### src/rtl/if_stage.sv
// Instruction-fetch stage: owns the PC and the IF_ID pipeline register, drives a
// request/ready instruction-memory port with arbitrary fetch latency, and applies
// decode-stage redirects, stalls and flushes.
//
// Optional build macro: IF_PERF_CNT_EN
//   When defined, adds fetch_cnt (instructions delivered into IF_ID) and
//   flush_cnt (cycles with an active redirect). Both clear on rst and wrap.
//
// IF_ID layout: [63:32] = PC+4 of the instruction, [31:0] = instruction.
// Every NOP bubble carries (PC after that edge) + 4 so an interrupt taken on a
// bubble still records a correct return address.
module if_stage #(
    parameter logic [31:0] RESET_PC = 32'h8000_0000,
    parameter logic [31:0] INT_PC   = 32'h8000_0004,
    parameter logic [31:0] EXC_PC   = 32'h8000_0008,
    parameter logic [31:0] NOP      = 32'h0000_0000
) (
    input  logic        clk,
    input  logic        rst,
    input  logic        PC_IF_ID_Write,
    input  logic        Z,
    input  logic        J,
    input  logic        JR,
    input  logic        interrupt,
    input  logic        exception,
    input  logic [31:0] branch_target,
    input  logic [31:0] jump_target,
    input  logic [31:0] jr_target,
    output logic        imem_req,
    output logic [31:0] imem_addr,
    input  logic [31:0] imem_rdata,
    input  logic        imem_ready,
    output logic [63:0] IF_ID,
    output logic [31:0] PC
`ifdef IF_PERF_CNT_EN
    ,
    output logic [31:0] fetch_cnt,
    output logic [31:0] flush_cnt
`endif
);

    // FETCH   : request outstanding at PC.
    // DISCARD : a wrong-path request is still outstanding; its data is dropped.
    // HOLD    : an instruction arrived during a stall and waits in buf.
    typedef enum logic [1:0] {
        S_FETCH   = 2'd0,
        S_DISCARD = 2'd1,
        S_HOLD    = 2'd2
    } state_t;

    state_t      state_q, state_d;
    logic [31:0] pc_q, pc_d;
    logic [63:0] if_id_q, if_id_d;
    logic [31:0] buf_q, buf_d;          // instruction captured while stalled
    logic [31:0] pend_q, pend_d;        // redirect target waiting for stale data
    logic [31:0] stale_addr_q, stale_addr_d; // address of the abandoned request

    logic        stall;
    logic        redir;
    logic [31:0] redir_target;
    logic [31:0] redir_plus4;
    logic [31:0] pc_plus4;

    // Redirect decode: exception and interrupt override a stall, control-flow
    // redirects from decode are only honoured when decode is advancing.
    always_comb begin
        stall = ~PC_IF_ID_Write;
        redir = exception | interrupt | (~stall & (J | JR | Z));
        if (exception) begin
            redir_target = EXC_PC;
        end else if (interrupt) begin
            redir_target = INT_PC;
        end else if (JR) begin
            redir_target = jr_target;
        end else if (J) begin
            redir_target = jump_target;
        end else begin
            redir_target = branch_target;
        end
        redir_plus4 = redir_target + 32'd4;
        pc_plus4    = pc_q + 32'd4;
    end

    // Next-state and datapath update for the fetch FSM.
    always_comb begin
        state_d      = state_q;
        pc_d         = pc_q;
        if_id_d      = if_id_q;
        buf_d        = buf_q;
        pend_d       = pend_q;
        stale_addr_d = stale_addr_q;

        case (state_q)
            S_FETCH: begin
                if (redir) begin
                    // Redirect wins over any data returning this cycle.
                    pc_d    = redir_target;
                    if_id_d = {redir_plus4, NOP};
                    if (!imem_ready) begin
                        // Request must run to completion at its original address.
                        pend_d       = redir_target;
                        stale_addr_d = pc_q;
                        state_d      = S_DISCARD;
                    end
                end else if (imem_ready && !stall) begin
                    if_id_d = {pc_plus4, imem_rdata};
                    pc_d    = pc_plus4;
                end else if (imem_ready) begin
                    buf_d   = imem_rdata;
                    state_d = S_HOLD;
                end else if (!stall) begin
                    if_id_d = {pc_plus4, NOP};
                end
            end

            S_DISCARD: begin
                if (redir) begin
                    pend_d = redir_target;
                end
                if (imem_ready) begin
                    state_d = S_FETCH;
                end
                // PC tracks the pending target so the resumed fetch starts there.
                pc_d = pend_d;
                if (redir || !stall) begin
                    if_id_d = {pend_d + 32'd4, NOP};
                end
            end

            S_HOLD: begin
                if (redir) begin
                    pc_d    = redir_target;
                    if_id_d = {redir_plus4, NOP};
                    state_d = S_FETCH;
                end else if (!stall) begin
                    if_id_d = {pc_plus4, buf_q};
                    pc_d    = pc_plus4;
                    state_d = S_FETCH;
                end
            end

            default: begin
                state_d = S_FETCH;
            end
        endcase
    end

    // State register; reset abandons any outstanding request.
    always_ff @(posedge clk) begin
        if (rst) begin
            state_q      <= S_FETCH;
            pc_q         <= RESET_PC;
            if_id_q      <= {RESET_PC + 32'd4, NOP};
            buf_q        <= 32'd0;
            pend_q       <= 32'd0;
            stale_addr_q <= 32'd0;
        end else begin
            state_q      <= state_d;
            pc_q         <= pc_d;
            if_id_q      <= if_id_d;
            buf_q        <= buf_d;
            pend_q       <= pend_d;
            stale_addr_q <= stale_addr_d;
        end
    end

    // Memory port and pipeline outputs derive from registered state only.
    always_comb begin
        imem_req  = (state_q != S_HOLD);
        imem_addr = (state_q == S_DISCARD) ? stale_addr_q : pc_q;
        PC        = (state_q == S_DISCARD) ? pend_q : pc_q;
        IF_ID     = if_id_q;
    end

`ifdef IF_PERF_CNT_EN
    logic        deliver;
    logic [31:0] fetch_cnt_q, fetch_cnt_d;
    logic [31:0] flush_cnt_q, flush_cnt_d;

    // A real instruction enters IF_ID from the memory or from the hold buffer.
    always_comb begin
        deliver = ~redir & ~stall &
                  (((state_q == S_FETCH) & imem_ready) | (state_q == S_HOLD));
        fetch_cnt_d = fetch_cnt_q + (deliver ? 32'd1 : 32'd0);
        flush_cnt_d = flush_cnt_q + (redir ? 32'd1 : 32'd0);
    end

    // Performance counters, free-running with wraparound.
    always_ff @(posedge clk) begin
        if (rst) begin
            fetch_cnt_q <= 32'd0;
            flush_cnt_q <= 32'd0;
        end else begin
            fetch_cnt_q <= fetch_cnt_d;
            flush_cnt_q <= flush_cnt_d;
        end
    end

    assign fetch_cnt = fetch_cnt_q;
    assign flush_cnt = flush_cnt_q;
`endif

endmodule

### config.mk
export PLATFORM = ihp-sg13g2
export DESIGN_NAME = if_stage
export DESIGN_NICKNAME = d
export VERILOG_FILES = /design/src/rtl/if_stage.sv
export SDC_FILE = /design/constraint.sdc
export NUM_CORES = 1
export LEC_CHECK = 0
export ABC_AREA = 1
export CAP_MARGIN = 20
export CORE_UTILIZATION = 45
export DETAILED_ROUTE_END_ITERATION = 10
export DONT_BUFFER_PORTS = 1
export GPL_TIMING_DRIVEN = 0
export PLACE_DENSITY_LB_ADDON = 0.05
export SKIP_LAST_GASP = 1
export SLEW_MARGIN = 20
export SYNTH_ARGS = -nofsm -noshare
export SYNTH_HDL_FRONTEND = slang
export SYNTH_SLANG_ARGS = --single-unit
### constraint.sdc
create_clock -name clk -period 5.76 [get_ports clk]
set_clock_uncertainty 0.15 [all_clocks]
set_input_delay 1.152 -clock clk [delete_from_list [all_inputs] [get_ports clk]]
set_output_delay 1.152 -clock clk [all_outputs]
set_load 0.1 [all_outputs]
* Word-level counts from Yosys, hierarchy flattened
Index checks and enable logic that the tools add are counted.
** Storage, ports and cells
- Register bits :: 194
- Input port bits :: 137
- Output and inout bits :: 129
- Word-level logic and storage cells :: 74
** Operators by class
- Muxes and demuxes :: 32
- Reduce and logical (&&, ||, !) cells :: 11
- Equal/unequal tests :: 14
- Add/subtract/negate cells :: 3
- Bitwise gates (word level) :: 8
** Operators by type and width (count)
- $mux 32 :: 14
- $mux 64 :: 7
- $pmux 64 s3 :: 1
- $add 32x3->32 const B :: 3
- $pmux 32 s3 :: 1
- $pmux 32 s2 :: 1
- $ne 3x3->1 const B :: 5
- $mux 2 :: 7
- $ne 2x2->1 const B :: 5
- $reduce_and 5->1 :: 2
- $reduce_and 3->1 :: 3
- $ne 4x4->1 const B :: 2
- $pmux 2 s3 :: 1
- $or 1x1->1 :: 4
- $reduce_and 4->1 :: 1
- $not 1->1 :: 3
- $reduce_bool 3->1 :: 1
- $eq 2x1->1 const B :: 1
- $eq 2x2->1 const B :: 1
- $logic_not 2->1 :: 1
- $reduce_bool 2->1 :: 1
- $and 1x1->1 :: 1
- $logic_and 1x1->1 :: 1
- $logic_or 1x1->1 :: 1

* Depth between registers and ports, before layout
Gate-level depths: netlist (run 1).
- Word-level depth :: 9
- Gate-level depth with buffers :: 24
- Gate-level depth less buffers :: 23

* Least setup slack after synthesis (run 1)
OpenSTA, ideal clock, no wires.
- Path kind :: in2reg
- From :: in JR
- To :: reg if_id_q[62] (netlist: IF_ID[62])
- Data arrival time :: 3.240 ns
- Library setup time :: 0.126 ns
- Data required time :: 5.484 ns
- Path buffers :: 3
- Slack :: 2.244 ns
- Stages :: 21
- Cell sequence :: buf_2 nor3_1 nand2_1 nand2_2 buf_2 nand2_1 nand2_1 nand3_1 nor3_2 nand4_1 nor3_2 nand4_1 nor3_2 nand4_1 buf_2 nor3_2 nand3_1 nand2_1 nand3_1 nand2_1 a21oi_1
** On the way
- Longest elaborated chain between the ends :: 9
- Elaborated cells on any way between the ends :: 21
- Those cells by class :: 2 x add/sub; 4 x eq/ne; 9 x mux; 4 x bitwise; 2 x reduce/logical
** Ends and longest elaborated chain
- start, declared :: line 23 : input logic JR,
- $or 1x1->1 (2 in a row) :: line 68 : redir = exception | interrupt | (~stall & (J | JR | Z));
- $and 1x1->1 :: line 68
- $or 1x1->1 :: line 68
- $mux 32 :: line 117 : if (redir) begin
- $mux 32 :: line 93 : case (state_q)
- $add 32x3->32 :: line 126 : if_id_d = {pend_d + 32'd4, NOP};
- $mux 64 :: line 125 : if (redir || !stall) begin
- $pmux 64 s3 :: line 93
- end signal, assigned :: line 153 : if_id_q <= {RESET_PC + 32'd4, NOP};
- end signal, assigned :: line 160 : if_id_q <= if_id_d;
- end, declared :: line 53 : logic [63:0] if_id_q, if_id_d;
Several ways; a longest one is shown, not always the timed one. The select of a mux whose other input is x is not followed.
A chain may end at the register's enable or synchronous reset.

* Worst setup path in the final report (run 1)
- From :: in JR
- To :: reg if_id_q[24] (netlist: IF_ID[24])
** On the way
- Longest elaborated chain between the ends :: 7
- Elaborated cells on any way between the ends :: 13
- Those cells by class :: 4 x eq/ne; 3 x mux; 4 x bitwise; 2 x reduce/logical
** Ends and longest elaborated chain (line)
- $or 1x1->1 (*) (2 in a row) :: 68
- $and 1x1->1 (*) :: 68
- $or 1x1->1 (*) :: 68
- $logic_or 1x1->1 :: 125
- $ne 2x2->1 (no source line)
- $reduce_and 5->1 (no source line)
Mark *: on every way between the ends. The rest lies on a longest branch, timed or not.

==> out/metrics.yaml, run 1 <==
worst_setup_path:
  crit_type: "in -> reg"
  endpoint: "IF_ID[24]"
  startpoint_type: "input pin"
  end_kind: "flip-flop"
  arrival_ns: 5.68
  ff2ff_setup_slack_ns: 2.08
  crit_start: "JR"
  critical_path.max_fanout: 8
  rr_worst_depth: 18
  required_ns: 5.86
  reg2reg_to: "IF_ID[62]"
  r2r_start: "pc_q[3]"
yosys:
  synthCells: 1711
  syn_avg_cell_area_um2: 13.1
  yosys_register_bits: 194
  syn_area_um2: 22500
  ys_warn_count: 1
  synth_cell_types: 33
  synth-seq-area-share: 0.423
  ys.flop_type: "dfrbpq_1"
clock_network:
  root_buffer: "buf_8"
  clock_path_buffers: 3
  worstSkewPairLatency_ns: 0.38
  cts_tree: "built"
  cts_made_buffers: 49
  clkSlewWorstSetupHoldPaths_ns: 0.03
  clkSinkCount: 194
  h-tree-depth: 5
  hold_buffers: 0
  cts_setup_buffers: 0
timing:
  drv_fanout: 1
  relSlewSlack: 0.531
  fin_crit_sh: 0.968
  timing.final.crit_period_ns: 5.57
  fmax_ghz: 0.179
  setup_viol: 0
  finalHoldViolCount: 0
  tightest_slew_ns: 1.18
  slew_violations: 0
  rsz0062_at_grt: "false"
status:
  violations: "max-fanout violations"
  status: "finished, violations left"
layout:
  layout_common_cells: "250 x nor2_1, 246 x a21oi_1, 227 x buf_1, 224 x o21ai_1, 212 x inv_1"
  finalNetCount: 2210
  fin_area_um2: 26200
  antenna-diode-count: 0
  layout_commonest_cell: "nor2_1"
  area_delta_synth_final_pct: 16.8
  drive_gt1_frac: 0.0468
grt:
  antenna_found_initial: 0
  grt.total_usage: 0.143
  grt_pass1_wl_um: 105000
  grt_max_degree: 17
  grt_overflow: 0
  first_global_vias: 13300
die:
  rows: 58
  io_pins: 266
  design.core.area_um2: 48800
  tapCellCount: 0
  die_w_um: 258
  initial_core_util: 0.460
  dieArea_um2: 66800
  fp.dieH_um: 258
flow_run:
  maxCapViolCount: 0
routing:
  wl_per_cell_um: 35.7
  drtIter0Drc: 925
  detail-route-antenna-nets: 0
  route.detailed.drc: 0
  viasPerCell: 6.41
  drt-total-wl_um: 74000
  num_vias: 13300
  firstDrtPassIters: 5
place:
  place_congestion: 0.508
  place_area_um2: 24700
  place_hpwl_um: 61700
  io_buffers: 0
min_path:
  hold_depth: 2
  min_path_type: "reg -> reg"
power_and_ir_drop:
  intPower_mw: 2.86
  combPwrFrac: 0.144
  p_clk_frac: 0.331
  power.density_nw_per_um2: 147
  power.share.sequential: 0.525
  netSwitchingFraction: 0.258
  leakagePower_nw: 1500
  p_sw_uw: 995
  vdd_drop_max_mv: 2.77
  power_mw: 3.86
-- how the worst min path moves through the flow --
| stage | from | endpoint | slack, ns |
|---|---|---|---|
| floorplan | buf_q[10] | buf_q[10] | 0.12 |
| global placement | buf_q[3] | buf_q[3] | 0.13 |
| detailed placement | buf_q[2] | buf_q[2] | 0.14 |
| CTS | buf_q[3] | buf_q[3] | 0.15 |
| global route | buf_q[3] | buf_q[3] | 0.16 |
| finish | buf_q[3] | buf_q[3] | 0.15 |
-- synth_stat cells, types with 2 or more instances --
library cell / number / share of area
o21ai_1: 224 / 0.091
nor3_2: 11 / 0.0080
nand2_1: 135 / 0.044
buf_4: 3 / 0.0019
a22oi_1: 26 / 0.013
nand3b_1: 2 / 0.0011
inv_1: 210 / 0.051
buf_8: 2 / 0.0021
buf_2: 10 / 0.0040
mux2_1: 24 / 0.019
nor2_2: 2 / 0.00097
nor2_1: 250 / 0.081
nand2b_1: 26 / 0.011
dfrbpq_1: 194 / 0.42
a21o_1: 6 / 0.0034
nor3_1: 30 / 0.012
nor2b_1: 4 / 0.0016
inv_2: 5 / 0.0016
nand4_1: 12 / 0.0058
buf_1: 111 / 0.036
a221oi_1: 58 / 0.037
nand2_2: 10 / 0.0048
xnor2_1: 8 / 0.0052
nor4_1: 5 / 0.0024
or2_1: 2 / 0.00081
nand3_1: 84 / 0.034
xor2_1: 2 / 0.0013
and2_1: 5 / 0.0020
a21oi_1: 246 / 0.099
-- flip-flops by register name (all words and copies together) (netlist names) --
name	count
pc_q	32
state_q	2
buf_q	32
IF_ID	64
stale_addr_q	32
pend_q	32
-- worst max-delay path, stage by stage --
cell and delay [ns]:
buf_2 0.10, nor3_2 0.18, nand2_1 0.17, nand2_2 0.10, buf_2 0.11, buf_1 0.19
buf_2 0.14, buf_1 0.18, buf_1 0.16, buf_1 0.20, buf_2 0.15, buf_1 0.20
buf_1 0.19, buf_1 0.22, buf_1 0.14, buf_1 0.20, buf_1 0.21, buf_2 0.22
buf_4 0.16, buf_1 0.25, buf_1 0.21, buf_2 0.20, buf_1 0.16, buf_1 0.20
nand3_1 0.15, a21oi_1 0.11
-- metrics by stage --
step	TNS, ns	hold slack, ns	util	worst slack (ns)	std cells
floorplan	0	0.119	-	2.24	1904
global placement	0	0.132	0.488	0.921	1904
detailed placement	-5.88	0.138	0.506	-0.357	2022
CTS	0	0.147	0.537	0.0516	2073
global route	0	0.165	0.537	0.0725	2073
finish	0	0.148	0.537	0.186	2073
-- repair_timing --
item | CTS | global route
endpoints found under the setup margin | 0 | 29
resized for setup | 0 | 3
hold endpoints to repair | 0 | 0
-- logic make-up after synthesis --
| logic type | share of synthesized area |
|---|---|
| XOR/XNOR | 0.00647 |
| multiplexers | 0.0194 |
| flip-flops | 0.423 |
| buffers and inverters | 0.0965 |
| AO/OA/AOI/OAI | 0.244 |
| other | 0.000323 |
| AND/OR/NAND/NOR | 0.210 |
-- area by class of cell --
class / count / area (um^2)
fillers: 2948 / 22600
clock inverters: 2 / 10.9
inverters: 215 / 1180
multi-input cells: 1175 / 10800
clock buffers: 49 / 1500
tie cells: 194 / 1410
repair buffers: 118 / 860
flip-flops and latches: 194 / 9500
plain buffers: 126 / 987
-- routing by layer --
layer   up-vias  wire, um  global-route usage
Metal5        -       379             0.00262
Metal4       12      3830             0.00595
Metal3      514     36400               0.254
Metal2     6296     33400               0.313
Metal1     6468         -                   -
-- power groups by stage --
stage | clock, mW | combinational [mW] | sequential [mW]
after floorplan | 0 | 0.385 | 2.03
after global placement | 0 | 0.505 | 2.04
after detailed placement | 0 | 0.542 | 2.04
after CTS | 1.28 | 0.544 | 2.03
after global routing | 1.33 | 0.595 | 2.03
final | 1.28 | 0.554 | 2.03
(Power assumes the default switching activity.)
==> run 2, diff against run 1 <==
Settings changed: ABC_AREA 1 to not set.
==> run 2 against run 1 <==
  * The flow still finishes with violations (max-fanout violations)
  * Sequential power fell by 3%
  * Global-route usage increased by 0.71 points
  * Non-clock buffer count rose by 97
  * First-iteration DRC count rose by 36%
  * Combinational power is 3% lower
  * Cell count up 5.2%
  * Critical path depth shrank 13
  * Cell area is 9.6% higher
  * Clock power about the same
  * Fmax is 22% higher
==> out/metrics.yaml, run 2 <==
grt:
  grt_overflow: 0  # unchanged
  grt.total_usage: 0.150  # +0.00712
  first_global_vias: 14600  # +9.9%
  grt_pass1_wl_um: 119000  # +14%
  grt_max_degree: 17  # unchanged
  antenna_found_initial: 0  # unchanged
worst_setup_path:
  crit_top_cell: "buf_1"
  startpoint_type: "flip-flop"
  end_kind: "output pin"
  critical_path.max_fanout: 8  # unchanged
  path_cells: "buf_1 -> buf_1 -> nor2b_1 -> buf_1 -> buf_1 -> buf_1 -> buf_1 -> buf_1 -> buf_1 -> buf_1 -> buf_1 -> nand2_1 -> o21ai_1"
  required_ns: 4.46  # -1.40 ns
  crit_type: "reg -> out"
  arrival_ns: 3.25  # -2.43 ns
  cp_slowest_stage_delay_ns: 0.43  # +0.18 ns
  crit_slowest_cell: "o21ai_1"
  rr_worst_depth: 9  # -9
routing:
  detail-route-antenna-nets: 0  # unchanged
  drt-total-wl_um: 85100  # +15%
  wl_per_cell_um: 39.0  # +9.3%
  num_vias: 14400  # +8.7%
  route.detailed.drc: 0  # unchanged
  firstDrtPassIters: 5  # unchanged
  viasPerCell: 6.62  # +3.3%
  drtIter0Drc: 1262  # +36%
yosys:
  synth_top_area_frac: 0.381  # -0.0422
  synth_common_cells: "310 x nand2_1, 201 x a21oi_1, 194 x dfrbpq_1"
  synth-seq-area-share: 0.381  # -0.0422
  yosys_register_bits: 194  # unchanged
  syn_area_um2: 24900  # +11%
  ys.flop_type: "dfrbpq_1"
  yosysMostFrequentCell: "nand2_1"
  ys_warn_count: 1  # unchanged
  synth_top_area_cell: "dfrbpq_1"
  syn_avg_cell_area_um2: 13.8  # +4.9%
  synth_cell_types: 39  # +18%
  synthCells: 1811  # +5.8%
  synthTopCellsByArea: "dfrbpq_1 38%, nand2_1 9.0%, a21oi_1 7.3%"
clock_network:
  clkSlewWorstSetupHoldPaths_ns: 0.03  # about the same
  worstSkewPairLatency_ns: 0.39  # about the same
  cts_made_buffers: 49  # unchanged
  cts_setup_buffers: 0  # unchanged
  root_buffer: "buf_8"
  hold_buffers: 0  # unchanged
  cts_tree: "built"
  ctsResizeCount: 0  # unchanged
  h-tree-depth: 5  # unchanged
  clock_path_buffers: 3  # unchanged
  clkSinkCount: 194  # unchanged
layout:
  antenna-diode-count: 0  # unchanged
  finalNonFillerCells: 2181  # +5.2%
  fill_cells: 3237  # +9.8%
  drive_gt1_frac: 0.0587  # +0.0119
  multiInputGateArea_um2: 13000  # +20%
  layout.area.seq_um2: 9500  # unchanged
  finalNetCount: 2318  # +4.9%
  largest_reg_flops: 64  # unchanged
  layout_commonest_cell: "nand2_1"
  layout_common_cells: "310 x nand2_1, 282 x buf_1, 201 x a21oi_1, 194 x dfrbpq_1, 194 x tiehi"
  area_delta_synth_final_pct: 15.4
min_path:
  hold_depth: 2  # unchanged
  min_path_type: "reg -> reg"
power_and_ir_drop:
  vdd_drop_max_mv: 2.33  # -16%
  leakagePower_nw: 1700  # +13%
  power.density_nw_per_um2: 132  # -10%
place:
  dp.cells: 2130  # +5.3%
  place_congestion: 0.625  # +23%
  io_buffers: 0  # unchanged
  place_hpwl_um: 71300  # +16%
die:
  fp.dieH_um: 270  # +4.7%
  design.core.area_um2: 54100  # +11%
  die_w_um: 270  # +4.7%
  initial_core_util: 0.461  # +0.000931
  io_pins: 266  # unchanged
  dieArea_um2: 73100  # +9.5%
  tapCellCount: 0  # unchanged
  rows: 61  # +5.2%
timing:
  setup-tns-final_ns: 0  # unchanged
  tightest_slew_ns: 1.17  # -0.0118 ns
  setup_viol: 0  # unchanged
  rsz0062_at_grt: "false"
  slew_violations: 0  # unchanged
  timing.final.crit_period_ns: 4.55  # -1.02 ns
  relSlewSlack: 0.535  # +0.00470
  fin_crit_sh: 0.791  # -0.177
  drv_fanout: 1  # unchanged
  fmax_ghz: 0.220  # +22%
  finalHoldViolCount: 0  # unchanged
flow_run:
  maxCapViolCount: 0  # unchanged
status:
  violations: "max-fanout violations"
  status: "finished, violations left"
[run 2: logic make-up after synthesis]
| logic type | Yosys count | synth area share |
|---|---|---|
| AO/OA/AOI/OAI | 458 | 0.183 |
| XOR/XNOR | 65 | 0.0378 |
| buffers and inverters | 274 | 0.0979 |
| flip-flops | 194 | 0.381 |
| multiplexers | 72 | 0.0524 |
| other | 1 | 0.000291 |
| AND/OR/NAND/NOR | 747 | 0.248 |
[run 2: worst max-delay path, delay by kind of cell (launching register included)]
kind	cells	cell delay [ns]
flops	1	0.19
compound gates	1	0.43
buf+inv	10	1.99
simple gates	2	0.25
[run 2: final cells by class]
cell class,count,area share
multi-input cells,1342,0.451
flip-flops and latches,194,0.330
plain buffers,215,0.0734
clock buffers,49,0.0523
tie cells,194,0.0489
repair buffers,126,0.0318
inverters,59,0.0114
clock inverters,2,0.000378
[run 2: power breakdown]
| group | internal (mW) | switching, mW |
|---|---|---|
| sequential | 1.88 | 0.0854 |
| clock | 0.827 | 0.454 |
| combinational | 0.142 | 0.394 |
[run 2: metrics by stage]
stage,setup slack [ns],hold WS [ns],cell area (um^2),utilization,power (mW)
after global routing,0.951,0.157,28800,0.531,3.89
after floorplan,2.72,0.128,26300,-,2.34
after detailed placement,1.54,0.139,27300,0.504,2.51
after global placement,2.01,0.136,26300,0.487,2.48
after CTS,1.20,0.145,28800,0.531,3.78
final,1.21,0.144,28800,0.531,3.79
[run 2: path summary, 6_finish.rpt]
path	start	slack, ns	to
setup / recovery	state_q[1]	1.21	imem_addr[30]
hold / removal	stale_addr_q[20]	0.14	stale_addr_q[20]
setup reg to reg	state_q[1]	3.11	IF_ID[34]
hold reg to reg	stale_addr_q[20]	0.14	stale_addr_q[20]
[run 2: layer usage]
layer   wire length, um  GRT usage
Metal5              599    0.00298
Metal4             6170     0.0118
Metal3            42800      0.272
Metal2            35500      0.316
==> run 3, diff against run 2 <==
Settings changed: ABC_AREA set to 1.
Clock period 5.76 ns to 4.4 ns, I/O delays scaled along.
==> run 3 against run 2 <==
  * The run still ends with max-fanout violations unresolved
  * Power grew 33%
  * Routed wire length decreased by 13%
  * Via count decreased by 7.5%
  * Critical path type is now in -> reg
  * Largest cell class unchanged
  * Highest routed layer unchanged
==> out/metrics.yaml, run 3 (synthesized netlist as in run 1, its figures left out) <==
status:
  status: "finished, violations left"
  violations: "max-fanout violations"
layout:
  fill_cells: 2948  # -8.9%
  layout_common_cells: "250 x nor2_1, 246 x a21oi_1, 224 x o21ai_1, 215 x buf_1, 212 x inv_1"
  layout.area.seq_um2: 9500  # unchanged
  finalNetCount: 2210  # -4.7%
  multiInputGateArea_um2: 10800  # -17%
  drive_gt1_frac: 0.0531  # -0.00563
  layout_commonest_cell: "nor2_1"
  antenna-diode-count: 0  # unchanged
  largest_reg_flops: 64  # unchanged
  finalNonFillerCells: 2073  # -5.0%
  area_delta_synth_final_pct: 17.1
clock_network:
  clock_path_buffers: 3  # unchanged
  cts_tree: "built"
  worstSkewPairLatency_ns: 0.38  # about the same
  clkSlewWorstSetupHoldPaths_ns: 0.03  # about the same
  cts_setup_buffers: 0  # unchanged
  root_buffer: "buf_8"
  h-tree-depth: 5  # unchanged
  clkSinkCount: 194  # unchanged
  cts_made_buffers: 49  # unchanged
worst_setup_path:
  critical_path.max_fanout: 8  # unchanged
  critical-path-top-delay-family: "buffers and inverters"
  end_kind: "flip-flop"
  cp_slowest_stage_delay_ns: 0.17  # -0.26 ns
  crit_buf_inv: 22  # +12
  crit_top_cell: "buf_2"
  crit_slowest_cell: "buf_4"
  required_ns: 4.50  # +0.04 ns
  crit_type: "in -> reg"
  startpoint_type: "input pin"
  arrival_ns: 4.40  # +1.15 ns
place:
  place_hpwl_um: 61700  # -13%
  place_congestion: 0.508  # -19%
  io_buffers: 0  # unchanged
  pre_cts_slack_ns: -1.45  # -2.98 ns
  dp.cells: 2022  # -5.1%
grt:
  grt_overflow: 0  # unchanged
  first_global_vias: 13300  # -8.9%
  use_metal3: 0.254  # -0.0184
  grtUsagemetal4: 0.00646  # -0.00533
  grt_busiest_layer: "Metal2"
  grt_use_metal2: 0.313  # -0.00317
  grt_pass1_wl_um: 105000  # -12%
  grt_max_degree: 17  # unchanged
  antenna_found_initial: 0  # unchanged
  grt.total_usage: 0.143  # -0.00712
routing:
  detail-route-antenna-nets: 0  # unchanged
  viasPerCell: 6.44  # -2.7%
  firstDrtPassIters: 5  # unchanged
  drt-total-wl_um: 74000  # -13%
  num_vias: 13400  # -7.5%
  drtIter0Drc: 867  # -31%
  route.detailed.drc: 0  # unchanged
  wl_per_cell_um: 35.7  # -8.5%
die:
  rows: 58  # -4.9%
  die_w_um: 258  # -4.4%
  initial_core_util: 0.460  # -0.000931
  design.core.area_um2: 48800  # -9.8%
  tapCellCount: 0  # unchanged
  fp.dieH_um: 258  # -4.4%
  dieArea_um2: 66800  # -8.7%
  io_pins: 266  # unchanged
timing:
  fmax_ghz: 0.232
  timing.final.crit_period_ns: 4.31
  fin_crit_sh: 0.979
  setup_viol: 0  # unchanged
  setup-tns-final_ns: 0  # unchanged
  slew_violations: 0  # unchanged
  tightest_slew_ns: 1.19  # +0.0202 ns
  relSlewSlack: 0.527  # -0.00805
  finalHoldViolCount: 0  # unchanged
  drv_fanout: 1  # unchanged
  rsz0062_at_grt: "true"
  setup_ws_ns: 0.0936  # -1.11 ns
min_path:
  min_path_type: "reg -> reg"
power_and_ir_drop:
  leakagePower_nw: 1500  # -12%
  vdd_drop_max_mv: 3.46  # +49%
  power.density_nw_per_um2: 192  # +46%
flow_run:
  maxCapViolCount: 0  # unchanged
run 3: timing repair:
action                                  4_1_cts  5_1_grt
pin swaps                                     0        1
resized for setup                            14        6
endpoints found under the setup margin      156       70
hold buffers                                  0        0
run 3: area by class of cell:
cell class / instances / area share
inverters: 215 / 0.0449
clock buffers: 49 / 0.0572
plain buffers: 126 / 0.0377
clock inverters: 2 / 0.000414
repair buffers: 118 / 0.0342
flip-flops and latches: 194 / 0.362
multi-input cells: 1175 / 0.410
tie cells: 194 / 0.0536
run 3: path summary, 6_finish.rpt:
check / from / cells after the start / slack (ns) / end
worst min-delay path: buf_q[3] / 2 / 0.15 / buf_q[3]
worst min register to register: buf_q[3] / 2 / 0.15 / buf_q[3]
worst max-delay path: interrupt / 27 / 0.09 / IF_ID[24]
worst max register to register: pc_q[3] / 18 / 0.69 / IF_ID[62]
run 3: per-layer routing:
layer	vias up	wire [um]
Metal1	6468	-
Metal2	6304	33200
Metal3	551	36400
Metal4	33	3960
Metal5	-	560
run 3: worst reg2reg max path, delay by kind of cell (launching register included):
kind	cells	stage delay, ns
simple gates	16	3.02
flops	1	0.23
compound gates	2	0.17
run 3: where the power goes:
part | internal, mW | total [mW] | switching, mW
sequential | 2.51 | 2.65 | 0.139
clock | 1.08 | 1.67 | 0.588
combinational | 0.152 | 0.727 | 0.575
run 3: metrics by stage:
stage                     total power [mW]  hold slack [ns]  utilization  cell area (um^2)
after floorplan                       3.16            0.119            -             23900
after global placement                3.33            0.132        0.488             23900
after detailed placement              3.38            0.138        0.506             24700
after CTS                             5.04            0.147        0.538             26300
after global routing                  5.19            0.165        0.538             26300
final                                 5.05            0.148        0.538             26300
